**config.mk**
```make
export PLATFORM = ihp-sg13g2
export DESIGN_NAME = pwm_cmd_scheduler_flat
export DESIGN_NICKNAME = d
export VERILOG_FILES = /design/src/rtl/pwm_cmd_scheduler_if.sv /design/src/rtl/pwm_cmd_scheduler.sv /design/src/flat_wrapper.sv
export SDC_FILE = /design/constraint.sdc
export NUM_CORES = 1
export LEC_CHECK = 0
export BUFFER_PORTS_ARGS = -buffer_cell sg13g2_buf_2
export CELL_PAD_IN_SITES_DETAIL_PLACEMENT = 0
export CELL_PAD_IN_SITES_GLOBAL_PLACEMENT = 1
export CORE_ASPECT_RATIO = 2
export CORE_MARGIN = 20
export CORE_UTILIZATION = 40
export DETAILED_ROUTE_END_ITERATION = 7
export GPL_ROUTABILITY_DRIVEN = 0
export PLACE_DENSITY_LB_ADDON = 0.1
export SYNTH_ARGS = -nofsm -noshare
export SYNTH_HDL_FRONTEND = slang
export SYNTH_SLANG_ARGS = --single-unit
```
**constraint.sdc**
```tcl
create_clock -name sys_clk -period 2.8 [get_ports sys_clk]
set_input_delay 0.28 -clock sys_clk [delete_from_list [all_inputs] [get_ports sys_clk]]
set_output_delay 0.28 -clock sys_clk [all_outputs]
set_load 0.01 [all_outputs]
```
**src/rtl/pwm_cmd_scheduler_if.sv**
```systemverilog
// Command handshake from the UART register mapper (master) into the PWM command scheduler (slave).
interface pwm_cmd_scheduler_if;
    logic        cmd_valid;
    logic        cmd_ready;
    logic [7:0]  cmd_ch;
    logic [7:0]  cmd_duty;
    logic [7:0]  cmd_pulse_num;
    logic [16:0] cmd_dessert;

    modport master (output cmd_valid, cmd_ch, cmd_duty, cmd_pulse_num, cmd_dessert,
                    input  cmd_ready);
    modport slave  (input  cmd_valid, cmd_ch, cmd_duty, cmd_pulse_num, cmd_dessert,
                    output cmd_ready);
endinterface

```
**src/rtl/pwm_cmd_scheduler.sv**
```systemverilog
// In-order PWM command FIFO and single-bus dispatcher with load acknowledge supervision.
// Optional macro PWM_SCHED_WAIT_TIMEOUT_EN drops a head command that waits too long on a busy channel.
module pwm_cmd_scheduler #(
    parameter int NUM_CHANNELS = 6,
    parameter int FIFO_DEPTH   = 4,
    parameter int ACK_TIMEOUT  = 16,
    parameter int WAIT_TIMEOUT = 65535
) (
    input  logic                          sys_clk,
    input  logic                          sys_rst,
    pwm_cmd_scheduler_if.slave            cmd,
    input  logic [NUM_CHANNELS-1:0]       ch_busy,
    output logic [NUM_CHANNELS-1:0]       ch_start,
    output logic [7:0]                    ch_duty,
    output logic [7:0]                    ch_pulse_num,
    output logic [16:0]                   ch_dessert,
    output logic                          err_bad_ch,
    output logic                          err_no_ack,
    output logic                          err_wait_to,
    output logic [$clog2(FIFO_DEPTH):0]   fifo_level,
    output logic [15:0]                   dispatch_cnt,
    output logic                          sched_busy
);
    localparam int AW = $clog2(FIFO_DEPTH);

    typedef logic [AW:0] level_t;
    localparam level_t FULL_LEVEL = level_t'(FIFO_DEPTH);

    typedef struct packed {
        logic [7:0]  ch;
        logic [7:0]  duty;
        logic [7:0]  pulse_num;
        logic [16:0] dessert;
    } cmd_t;

    typedef enum logic [1:0] {IDLE, CHECK, LOAD, ACK} state_t;

    cmd_t                    mem [FIFO_DEPTH];
    cmd_t                    head;
    logic [AW-1:0]           wr_ptr;
    logic [AW-1:0]           rd_ptr;
    logic                    rst_done;
    logic                    full;
    logic                    empty;
    logic                    push;
    logic                    pop;
    state_t                  state;
    logic [7:0]              cur_ch;
    logic                    bad_ch;
    logic                    sel_busy;
    logic [NUM_CHANNELS-1:0] sel_onehot;
    logic [15:0]             ack_cnt;
    logic                    wait_expired;

    assign head  = mem[rd_ptr];
    assign full  = (fifo_level == FULL_LEVEL);
    assign empty = (fifo_level == '0);

    // Ready is held low until the first edge after reset release.
    assign cmd.cmd_ready = rst_done & ~full;
    assign push          = cmd.cmd_valid & cmd.cmd_ready;
    assign pop           = (state == LOAD) || ((state == CHECK) && bad_ch) || wait_expired;
    assign sched_busy    = (state != IDLE) || !empty;
    assign bad_ch        = (cur_ch >= 8'(NUM_CHANNELS));

    // NOTE: every always_comb output gets a default first so no latch is inferred.
    always_comb begin
        sel_busy   = 1'b0;
        sel_onehot = '0;
        for (int i = 0; i < NUM_CHANNELS; i++) begin
            if (cur_ch == 8'(i)) begin
                sel_busy      = ch_busy[i];
                sel_onehot[i] = 1'b1;
            end
        end
    end

    // NOTE: sequential state uses non-blocking assignments so all flops update from pre-edge values.
    always_ff @(posedge sys_clk or posedge sys_rst) begin
        if (sys_rst) begin
            wr_ptr     <= '0;
            rd_ptr     <= '0;
            fifo_level <= '0;
            rst_done   <= 1'b0;
        end else begin
            rst_done <= 1'b1;
            if (push) wr_ptr <= wr_ptr + 1'b1;
            if (pop)  rd_ptr <= rd_ptr + 1'b1;
            case ({push, pop})
                2'b10:   fifo_level <= fifo_level + 1'b1;
                2'b01:   fifo_level <= fifo_level - 1'b1;
                default: fifo_level <= fifo_level;
            endcase
        end
    end

    // NOTE: FIFO storage is not reset; the pointers and level alone decide what is valid.
    always_ff @(posedge sys_clk) begin
        if (push) begin
            mem[wr_ptr] <= '{ch: cmd.cmd_ch, duty: cmd.cmd_duty,
                             pulse_num: cmd.cmd_pulse_num, dessert: cmd.cmd_dessert};
        end
    end

`ifdef PWM_SCHED_WAIT_TIMEOUT_EN
    logic [15:0] wait_cnt;

    assign wait_expired = (state == CHECK) && !bad_ch && sel_busy &&
                          (wait_cnt == 16'(WAIT_TIMEOUT - 1));

    always_ff @(posedge sys_clk or posedge sys_rst) begin
        if (sys_rst) begin
            wait_cnt    <= '0;
            err_wait_to <= 1'b0;
        end else begin
            err_wait_to <= wait_expired;
            if (state == IDLE && !empty)
                wait_cnt <= '0;
            else if (state == CHECK && sel_busy)
                wait_cnt <= wait_cnt + 1'b1;
        end
    end
`else
    assign wait_expired = 1'b0;
    assign err_wait_to  = 1'b0;
`endif

    always_ff @(posedge sys_clk or posedge sys_rst) begin
        if (sys_rst) begin
            state        <= IDLE;
            cur_ch       <= '0;
            ch_duty      <= '0;
            ch_pulse_num <= '0;
            ch_dessert   <= '0;
            ch_start     <= '0;
            err_bad_ch   <= 1'b0;
            err_no_ack   <= 1'b0;
            dispatch_cnt <= '0;
            ack_cnt      <= '0;
        end else begin
            ch_start   <= '0;
            err_bad_ch <= 1'b0;
            err_no_ack <= 1'b0;
            case (state)
                IDLE: begin
                    if (!empty) begin
                        cur_ch       <= head.ch;
                        ch_duty      <= head.duty;
                        ch_pulse_num <= head.pulse_num;
                        ch_dessert   <= head.dessert;
                        state        <= CHECK;
                    end
                end
                CHECK: begin
                    if (bad_ch) begin
                        err_bad_ch <= 1'b1;
                        state      <= IDLE;
                    end else if (wait_expired) begin
                        state <= IDLE;
                    end else if (!sel_busy) begin
                        state <= LOAD;
                    end
                end
                LOAD: begin
                    ch_start <= sel_onehot;
                    ack_cnt  <= '0;
                    state    <= ACK;
                end
                ACK: begin
                    // Acceptance wins over a timeout landing on the same edge.
                    if (sel_busy) begin
                        dispatch_cnt <= dispatch_cnt + 1'b1;
                        state        <= IDLE;
                    end else if (ack_cnt == 16'(ACK_TIMEOUT - 1)) begin
                        err_no_ack <= 1'b1;
                        state      <= IDLE;
                    end else begin
                        ack_cnt <= ack_cnt + 1'b1;
                    end
                end
                default: state <= IDLE;
            endcase
        end
    end
endmodule

```
**src/flat_wrapper.sv**
```systemverilog
// flat-port wrapper written by rule: the top's interface ports become plain ports
module pwm_cmd_scheduler_flat 
#(
    parameter int NUM_CHANNELS = 6,
    parameter int FIFO_DEPTH   = 4,
    parameter int ACK_TIMEOUT  = 16,
    parameter int WAIT_TIMEOUT = 65535
)
  (sys_clk, sys_rst, ch_busy, ch_start, ch_duty, ch_pulse_num, ch_dessert, err_bad_ch, err_no_ack, err_wait_to, fifo_level, dispatch_cnt, sched_busy, cmd_cmd_valid, cmd_cmd_ch, cmd_cmd_duty, cmd_cmd_pulse_num, cmd_cmd_dessert, cmd_cmd_ready);
  pwm_cmd_scheduler_if cmd_i ();
  input  logic sys_clk;
  input  logic sys_rst;
  input  logic [NUM_CHANNELS-1:0] ch_busy;
  output logic [NUM_CHANNELS-1:0] ch_start;
  output logic [7:0] ch_duty;
  output logic [7:0] ch_pulse_num;
  output logic [16:0] ch_dessert;
  output logic err_bad_ch;
  output logic err_no_ack;
  output logic err_wait_to;
  output logic [$clog2(FIFO_DEPTH):0] fifo_level;
  output logic [15:0] dispatch_cnt;
  output logic sched_busy;
  input wire logic [$bits(cmd_i.cmd_valid)-1:0] cmd_cmd_valid;
  input wire logic [$bits(cmd_i.cmd_ch)-1:0] cmd_cmd_ch;
  input wire logic [$bits(cmd_i.cmd_duty)-1:0] cmd_cmd_duty;
  input wire logic [$bits(cmd_i.cmd_pulse_num)-1:0] cmd_cmd_pulse_num;
  input wire logic [$bits(cmd_i.cmd_dessert)-1:0] cmd_cmd_dessert;
  output wire logic [$bits(cmd_i.cmd_ready)-1:0] cmd_cmd_ready;
  assign cmd_i.cmd_valid = cmd_cmd_valid;
  assign cmd_i.cmd_ch = cmd_cmd_ch;
  assign cmd_i.cmd_duty = cmd_cmd_duty;
  assign cmd_i.cmd_pulse_num = cmd_cmd_pulse_num;
  assign cmd_i.cmd_dessert = cmd_cmd_dessert;
  assign cmd_cmd_ready = cmd_i.cmd_ready;
  pwm_cmd_scheduler #(.NUM_CHANNELS(NUM_CHANNELS), .FIFO_DEPTH(FIFO_DEPTH), .ACK_TIMEOUT(ACK_TIMEOUT), .WAIT_TIMEOUT(WAIT_TIMEOUT)) u_core (.sys_clk(sys_clk), .sys_rst(sys_rst), .cmd(cmd_i), .ch_busy(ch_busy), .ch_start(ch_start), .ch_duty(ch_duty), .ch_pulse_num(ch_pulse_num), .ch_dessert(ch_dessert), .err_bad_ch(err_bad_ch), .err_no_ack(err_no_ack), .err_wait_to(err_wait_to), .fifo_level(fifo_level), .dispatch_cnt(dispatch_cnt), .sched_busy(sched_busy));
endmodule
```
==> impl_metrics.tcl, run 1 <==
set metrics [dict create \
    dieArea_um2 72700 \
    initial_utilization 0.407 \
    drtAntennaViolNets 0 \
    slew_violations 0 \
    cts_tree "built" \
    diodes 0 \
    powerDensity_nw_per_um2 576 \
    end_kind "flip-flop" \
    coreArea_um2 50900 \
    cp_max_fo 8 \
    nets 1170 \
    yosysTopAreaCell "dfrbpq_1" \
    cts.hold.buffers_added 0 \
    rsz0062_at_grt "no" \
    syn2layout_area_growth_pct 19.3 \
    grt_pass1_wl_um 56300 \
    fp.dieW_um 201 \
    first_pass_iters 4 \
    syn_inst 787 \
    seq_power_share 0.550 \
    numCtsBuffers 41 \
    grt_pass1_vias 7414 \
    grt_overflow 0 \
    hp-class "input port to flip-flop" \
    gr-usage-all-layers 0.0691 \
    wl_per_cell_um 33.2 \
    fin_crit_sh 0.591 \
    grt_max_degree 9 \
    cp-start-kind "flip-flop" \
    io_pins 113 \
    final_cells 1119 \
    cp.arrival_ns 1.80 \
    finalHoldViolCount 0 \
    yosysUniqueCellTypes 37 \
    clkLatencyLatePin_ns 0.26 \
    drt-initial-drc-count 210 \
    antenna_found_initial 0 \
    clkPwrFrac 0.226 \
    ys_seq_area_frac 0.603 \
    dieHeight_um 362 \
    p_leak_uw 1.80 \
    numPortBuffers 111 \
    synth_area_um2 20700 \
    clk_pin_slew_ns 0.02 \
    status "finished clean" \
    max-vdd-ir-drop_mv 27.6 \
    dp.cells 1077 \
    max-slew-margin-rel 0.785 \
    combPwrFrac 0.224 \
    hpwlAfterDp_um 28800 \
    fin_ws_ns 1.15 \
    cts_setup_buffers 0 \
    crit_required_ns 2.95 \
    critPathKind "flip-flop to flip-flop" \
    synth-seq-cells 255 \
    swShare 0.208 \
    finClkSkew_ns 0.00746 \
    synthTopCellsByArea "dfrbpq_1 60%, mux2_1 19%, mux4_1 7.5%" \
    cts.sinks 255 \
    most-common-layout-cells "255 x dfrbpq_1, 212 x mux2_1, 165 x tiehi, 120 x buf_2, 67 x buf_1" \
    period_minus_slack_ns 1.65 \
    syn_area_per_cell_um2 26.3 \
    netlist.area_leader.share 0.603 \
    synthFlopType "dfrbpq_1" \
    clk_path_buf_depth 3 \
    power.switching_uw 2960 \
    wl_um 37200 \
    num_rows 84 \
    vias 6639 \
    final_common_cell "dfrbpq_1" \
    hold-worst-slack_ns 0.233 \
    drc 0 \
    nWellTaps 0 \
    final_layout_size_suffix_gt1_frac 0.151 \
    synth_warnings 1 \
    drv_fanout 0 \
    p_total_uw 14200 \
    setup_tns_ns 0 \
    fill_cells 2845 \
    tightest_slew_ns 0.539 \
    ctsResizeCount 0 \
    dpl_worst_slack_ns 1.02 \
    cts-root-buf "buf_16" \
    htree_levels 3 \
    maxCapViolations 0 \
    fmax_ghz 0.605 \
    viasPerCell 5.93 \
    internal_power_uw 11300 \
    setup-violations-final 0 \
]
area by class of cell:
type / count / area, µm² / area share
sequential: 255 / 12500 / 0.505
multi-input combinational: 457 / 7510 / 0.304
clock buffer: 41 / 1860 / 0.0753
clock inverter: 1 / 5.44 / 0.000220
tie: 166 / 1200 / 0.0487
timing repair buffer: 187 / 1570 / 0.0637
inverter: 12 / 65.3 / 0.00264
metrics by stage:
| stage | util | cell area [µm²] |
|---|---|---|
| final | 0.485 | 24700 |
| after floorplan | - | 21900 |
| after detailed placement | 0.449 | 22800 |
| after CTS | 0.485 | 24700 |
| after global placement | 0.449 | 22800 |
| after global routing | 0.485 | 24700 |
flip-flops by register name (all words and copies together), names as in the netlist, 2 cells and up:
signal,flops
u_core.mem,164
u_core.ch_dessert,17
u_core.ack_cnt,16
u_core.dispatch_cnt,16
u_core.ch_duty,8
u_core.ch_pulse_num,8
u_core.cur_ch,8
u_core.ch_start,6
u_core.fifo_level,3
u_core.rd_ptr,2
u_core.state,2
u_core.wr_ptr,2
per-layer routing:
metal,wire length (µm),global-route usage
Metal2,21200,0.178
Metal3,15700,0.104
Metal4,300,0
Metal5,0,0
power groups by stage:
stage	logic [µW]	registers [µW]	clock network [µW]
finish	3190	7820	3220
global route	3490	7980	3390
CTS	3260	7860	3270
detailed placement	3230	7900	0
global placement	3220	7880	0
floorplan	2540	7640	0
Yosys cell counts, types with 4 or more instances:
cell	n
a221oi_1	4
xnor2_1	22
mux2_1	212
inv_1	12
or4_1	6
nand4_1	21
buf_1	19
dfrbpq_1	255
buf_4	5
nand2b_1	7
nor2_1	14
nor4_1	5
buf_8	6
nand2_1	26
o21ai_1	13
mux4_1	41
buf_2	31
nor3_1	11
and4_1	6
nor2b_1	6
nand3_1	22
a21oi_1	9
and2_1	15
path summary, 6_finish.rpt:
check / from / slack (ns) / to / cells past startpoint
max in group asynchronous: sys_rst / 1.57 / u_core.ch_dessert[2] / 5
worst max register to register: u_core.fifo_level[1] / 1.15 / u_core.mem[1][0] / 7
min in group asynchronous: sys_rst / 0.54 / u_core.rst_done / 3
worst max-delay path: u_core.fifo_level[1] / 1.15 / u_core.mem[1][0] / 7
worst min register to register: u_core.dispatch_cnt[15] / 0.28 / u_core.dispatch_cnt[15] / 1
worst min-delay path: cmd_cmd_pulse_num[0] / 0.23 / u_core.mem[3][17] / 2
logic make-up after synthesis:
kind of cell,Yosys count,share of synthesized area
AO/OA/AOI/OAI,31,0.0155
AND/OR/NAND/NOR,150,0.0699
buffers and inverters,73,0.0337
other,2,0.000701
multiplexers,253,0.261
flip-flops,255,0.603
XOR/XNOR,23,0.0161
worst max-delay path, stage by stage (launching register included):
cell,delay [ns]
dfrbpq_1,0.26
inv_1,0.11
a21oi_1,0.16
nand2_1,0.11
nor2_1,0.32
buf_2,0.22
buf_2,0.18
mux2_1,0.18
No activity file was read; power rests on OpenSTA's default activity.
==> run 2, diff against run 1 <==
==> constraint.sdc (replaced) <==
create_clock -name sys_clk -period 1.72 [get_ports sys_clk]
set_input_delay 0.172 -clock sys_clk [delete_from_list [all_inputs] [get_ports sys_clk]]
set_output_delay 0.172 -clock sys_clk [all_outputs]
set_load 0.01 [all_outputs]
==> impl_metrics.tcl, run 2 (synthesized netlist as in run 1, its figures left out) <==
set metrics [dict create \
    cp.arrival_ns 1.58 \
    drv_fanout 0 \
    power.switching_uw 4850 \
    cts-root-buf "buf_16" \
    reg_top3 "u_core.mem: 164 flops, u_core.ch_dessert: 17 flops" \
    num_rows 84 \
    final_layout_size_suffix_gt1_frac 0.166 \
    rsz0062_at_grt "no" \
    powerDensity_nw_per_um2 935 \
    critPathKind "flip-flop to flip-flop" \
    swShare 0.209 \
    syn2layout_area_growth_pct 20.0 \
    combPwrFrac 0.226 \
    p_leak_uw 1.79 \
    nWellTaps 0 \
    slowest_stage "dfrbpq_1" \
    status "finished clean" \
    clk_pin_slew_ns 0.02 \
    fin_crit_sh 0.854 \
    numPortBuffers 111 \
    cp-start-kind "flip-flop" \
    grt_pass1_vias 7426 \
    htree_levels 3 \
    viasPerCell 5.96 \
    fin_ws_ns 0.251 \
    grt_pass1_wl_um 56300 \
    drtAntennaViolNets 0 \
    grt_overflow 0 \
    clk_path_buf_depth 3 \
    tightest_slew_ns 0.387 \
    setup_tns_ns 0 \
    drt-initial-drc-count 327 \
    gr-usage-all-layers 0.0693 \
    fp.dieW_um 201 \
    nets 1183 \
    most-common-layout-cells "255 x dfrbpq_1, 212 x mux2_1, 165 x tiehi, 135 x buf_2, 62 x buf_1" \
    cts_setup_buffers 0 \
    clkLatencyLatePin_ns 0.26 \
    period_minus_slack_ns 1.47 \
    cts_tree "built" \
    largest_reg_flops 164 \
    dieArea_um2 72700 \
    fmax_ghz 0.681 \
    dieHeight_um 362 \
    end_kind "flip-flop" \
    diodes 0 \
    path_buf_inv 1 \
    path_cells "mux2_1 -> a22oi_1 -> a21o_2 -> buf_1 -> nand2_1 -> a221oi_1" \
    seq_power_share 0.548 \
    drc 0 \
    internal_power_uw 18400 \
    wl_per_cell_um 33.2 \
    cts.hold.buffers_added 0 \
    ff2ff_setup_slack_ns 0.25 \
    grt_max_degree 9 \
    initial_utilization 0.407 \
    maxCapViolations 0 \
    max-slew-margin-rel 0.845 \
    cts.sinks 255 \
    max-vdd-ir-drop_mv 9.03 \
    vias 6750 \
    seq_area_um2 12500 \
    crit_required_ns 1.83 \
    finalHoldViolCount 0 \
    multiInputGateArea_um2 7510 \
    dpl_worst_slack_ns 0.262 \
    io_pins 113 \
    numCtsBuffers 41 \
    fill_cells 2811 \
    clkPwrFrac 0.226 \
    crit_family "compound AO/OA/AOI/OAI gates" \
    slowest_delay_ns 0.24 \
    hpwlAfterDp_um 28300 \
    largest-register "u_core.mem" \
    ctsResizeCount 0 \
    cp_max_fo 7 \
    first_pass_iters 4 \
    setup-violations-final 0 \
    coreArea_um2 50900 \
    antenna_found_initial 0 \
    wl_um 37600 \
    hp-class "input port to flip-flop" \
    finClkSkew_ns 0.00589 \
    final_common_cell "dfrbpq_1" \
    slew_violations 0 \
]
run 2: cell type report:
class                   count  share of cell area
repair buffers            200              0.0691
inverters                  12             0.00270
clock inverters             1            0.000219
tie cells                 166              0.0485
flip-flops and latches    255               0.503
multi-input cells         457               0.302
clock buffers              41              0.0748
run 2: path summary, 6_finish.rpt:
check | start | endpoint | depth (start not counted)
worst min register to register | u_core.dispatch_cnt[15] | u_core.dispatch_cnt[15] | 1
min in group asynchronous | sys_rst | u_core.ch_start[3] | 2
worst max-delay path | u_core.cur_ch[0] | u_core.state[0] | 6
max in group asynchronous | sys_rst | u_core.ch_duty[1] | 4
worst max register to register | u_core.cur_ch[0] | u_core.state[0] | 6
worst min-delay path | cmd_cmd_dessert[11] | u_core.mem[3][11] | 2
run 2: layer usage:
metal | track usage | wire length [µm] | vias to the layer above
Metal3 | 0.107 | 16500 | 70
Metal5 | 0 | 0 | -
Metal4 | 0 | 414 | 0
Metal2 | 0.176 | 20600 | 3032
Metal1 | - | - | 3648
run 2: stage by stage:
stage / std cells / cell area (µm²) / hold slack [ns] / utilization / power [µW]
finish: 1132 / 24900 / 0.123 / 0.488 / 23200
global route: 1132 / 24900 / 0.0856 / 0.488 / 24300
CTS: 1132 / 24900 / 0.0889 / 0.488 / 23500
detailed placement: 1090 / 23000 / 0.276 / 0.452 / 18200
global placement: 1090 / 23000 / 0.277 / 0.452 / 18100
floorplan: 951 / 21900 / 0.286 / - / 16600
run 2: power groups by stage:
stage               Clock [µW]  Combinational, µW  Sequential, µW
finish                    5260               5250           12700
global route              5530               5720           13000
CTS                       5330               5340           12800
detailed placement           0               5320           12800
global placement             0               5300           12800
floorplan                    0               4140           12400
==> run 3, diff against run 2 <==
--- a/config.mk
+++ b/config.mk
@@ -5,7 +5,9 @@
 export SDC_FILE = /design/constraint.sdc
 export NUM_CORES = 1
 export LEC_CHECK = 0
+export ABC_AREA = 1
 export BUFFER_PORTS_ARGS = -buffer_cell sg13g2_buf_2
+export CAP_MARGIN = 20
 export CELL_PAD_IN_SITES_DETAIL_PLACEMENT = 0
 export CELL_PAD_IN_SITES_GLOBAL_PLACEMENT = 1
 export CORE_ASPECT_RATIO = 2
==> impl_metrics.tcl, run 3 <==
set metrics [dict create \
    min_to "u_core.wr_ptr[0]" \
    syn2layout_area_growth_pct 21.9 \
    drtAntennaViolNets 0 \
    hpwlAfterDp_um 30600 \
    rsz0062_at_grt "no" \
    initial_utilization 0.404 \
    vias 8933 \
    clk_path_buf_depth 3 \
    nets 1691 \
    setup_tns_ns 0 \
    reg_top3 "u_core.mem: 164 flops, u_core.ch_dessert: 17 flops" \
    cts_setup_buffers 0 \
    crit_required_ns 1.85 \
    netlist.area_leader.share 0.595 \
    diodes 0 \
    grt_max_degree 9 \
    cts.sinks 255 \
    syn_area_per_cell_um2 16.7 \
    syn_inst 1256 \
    gr-usage-all-layers 0.0719 \
    cts-root-buf "buf_16" \
    synthFlopType "dfrbpq_1" \
    synth-compound-area-share 0.159 \
    synth.area.mux_share 0.0320 \
    cts.hold.buffers_added 0 \
    io_pins 113 \
    ctsResizeCount 0 \
    first_pass_iters 5 \
    fill_cells 3100 \
    synth_common_cells "311 x o21ai_1, 255 x dfrbpq_1, 225 x nand2_1" \
    dieHeight_um 364 \
    max-slew-margin-rel 0.887 \
    cp.arrival_ns 1.70 \
    synth-seq-cells 255 \
    internal_power_uw 17000 \
    setup-violations-final 0 \
    drc 0 \
    finClkSkew_ns 0.00429 \
    yosysTopAreaCell "dfrbpq_1" \
    period_minus_slack_ns 1.57 \
    largest-register "u_core.mem" \
    yosysUniqueCellTypes 29 \
    combPwrFrac 0.229 \
    end_kind "flip-flop" \
    wl_um 39300 \
    synthXorXnorAreaFrac 0.0117 \
    htree_levels 3 \
    cp_max_fo 8 \
    most-common-layout-cells "311 x o21ai_1, 255 x dfrbpq_1, 224 x nand2_1, 165 x tiehi, 139 x inv_1" \
    reg2reg_from "u_core.cur_ch[4]" \
    clkPwrFrac 0.232 \
    cp-start-kind "flip-flop" \
    dpl_worst_slack_ns 0.145 \
    powerDensity_nw_per_um2 880 \
    antenna_found_initial 0 \
    grt_pass1_vias 9389 \
    synth_warnings 1 \
    cp-startpoint "u_core.cur_ch[4]" \
    hp-class "input port to flip-flop" \
    p_total_uw 22500 \
    max-vdd-ir-drop_mv 19.7 \
    drt-initial-drc-count 330 \
    ys_seq_area_frac 0.595 \
    synthTopCellsByArea "dfrbpq_1 59%, o21ai_1 13%, nand2_1 7.8%" \
    grt_overflow 0 \
    seq_power_share 0.539 \
    ff2ff_setup_slack_ns 0.15 \
    clk_pin_slew_ns 0.02 \
    synth_area_um2 21000 \
    yosys.area_share.simple 0.135 \
    crit_family "simple AND/OR/NAND/NOR gates" \
    tightest_slew_ns 0.282 \
    r2r_cells 11 \
    maxCapViolations 0 \
    path_cells "nor2_1 -> nand2_2 -> nor3_2 -> nand2_2 -> nor2b_1 -> nor2_1 -> nand2_1 -> nand2_1 -> buf_1 -> nor3_1 -> xor2_1" \
    yosysMostFrequentCell "o21ai_1" \
    path_buf_inv 1 \
    final_common_cell "o21ai_1" \
    holdPathStages 3 \
    fin_ws_ns 0.152 \
    slew_violations 0 \
    p_leak_uw 1.78 \
    slowest_delay_ns 0.22 \
    wl_per_cell_um 24.0 \
    numPortBuffers 111 \
    rr_endpoint "u_core.dispatch_cnt[3]" \
    largest_reg_flops 164 \
    numCtsBuffers 41 \
    fin_crit_sh 0.912 \
    dieArea_um2 73600 \
    viasPerCell 5.45 \
    status "finished clean" \
    final_layout_size_suffix_gt1_frac 0.121 \
    worstHoldStart "cmd_cmd_valid" \
    fp.dieW_um 202 \
    finalHoldViolCount 0 \
    fmax_ghz 0.638 \
    coreArea_um2 52000 \
    cts_tree "built" \
    synth_comb_area_leader "compound AO/OA/AOI/OAI gates" \
    power.switching_uw 5580 \
    slowest_stage "buf_1" \
    grt_pass1_wl_um 61600 \
    swShare 0.248 \
    num_rows 85 \
    critPathKind "flip-flop to flip-flop" \
    nWellTaps 0 \
    drv_fanout 0 \
    clkLatencyLatePin_ns 0.26 \
]
run 3: cell count changes after synthesis, sizes merged, moves of 47 or more:
cell,change
a21oi,+47
mux2,-175
nor2,+59
inv,+128
nand2,+202
o21ai,+298
run 3: layer usage:
layer	track usage	wire, µm	part of all wire	up-vias
Metal2	0.189	22200	0.57	3923
Metal3	0.108	16400	0.42	84
Metal1	-	-	-	4926
Metal4	0.000481	677	0.017	0
Metal5	0	0	0	-
run 3: stage by stage:
stage / std cells / instance area, µm² / hold WS, ns / utilization
floorplan: 1420 / 22200 / 0.266 / -
finish: 1640 / 25600 / 0.142 / 0.493
global route: 1640 / 25600 / 0.105 / 0.493
CTS: 1640 / 25600 / 0.101 / 0.493
global placement: 1598 / 23700 / 0.278 / 0.457
detailed placement: 1598 / 23700 / 0.281 / 0.457
run 3: cell type report:
| cell class | count | area [µm²] | share of cell area |
|---|---|---|---|
| Sequential cell | 255 | 12500 | 0.488 |
| Timing Repair Buffer | 254 | 2180 | 0.0853 |
| Clock inverter | 1 | 5.44 | 0.000213 |
| Tie cell | 166 | 1200 | 0.0470 |
| Clock buffer | 41 | 1860 | 0.0726 |
| Multi-Input combinational cell | 783 | 7100 | 0.277 |
| Inverter | 140 | 769 | 0.0300 |
run 3: kinds of logic (layout without fill, tap and decap cells):
family                    Yosys count  in the layout
muxes                              37             37
other                               2            166
AOI/OAI and AO/OA                 369            369
xor gates and xnor gates           17             17
DFF                               255            255
and+or+nand+nor                   360            360
buffers and inverters             216            436
run 3: how the worst max path moves through the flow:
stage                                        end  cells past startpoint  slack (ns)
after global placement    u_core.dispatch_cnt[3]                     10        0.18
after detailed placement       u_core.mem[3][17]                      8        0.15
after global routing      u_core.dispatch_cnt[3]                     10        0.02
after CTS                      u_core.mem[3][21]                      8         0.1
final                     u_core.dispatch_cnt[3]                     11        0.15
after floorplan               u_core.ack_cnt[11]                     12        0.49
run 3: worst min-delay path: stages:
cell and delay [ns]:
buf_2 0.07, nand2_2 0.06, xnor2_1 0.06
run 3: power by group through the flow:
| stage | logic [µW] | registers, µW | clock network (µW) |
|---|---|---|---|
| floorplan | 3460 | 12100 | 0 |
| global placement | 5180 | 12200 | 0 |
| detailed placement | 5250 | 12200 | 0 |
| CTS | 5270 | 12200 | 5340 |
| global route | 5940 | 12300 | 5550 |
| finish | 5160 | 12100 | 5240 |
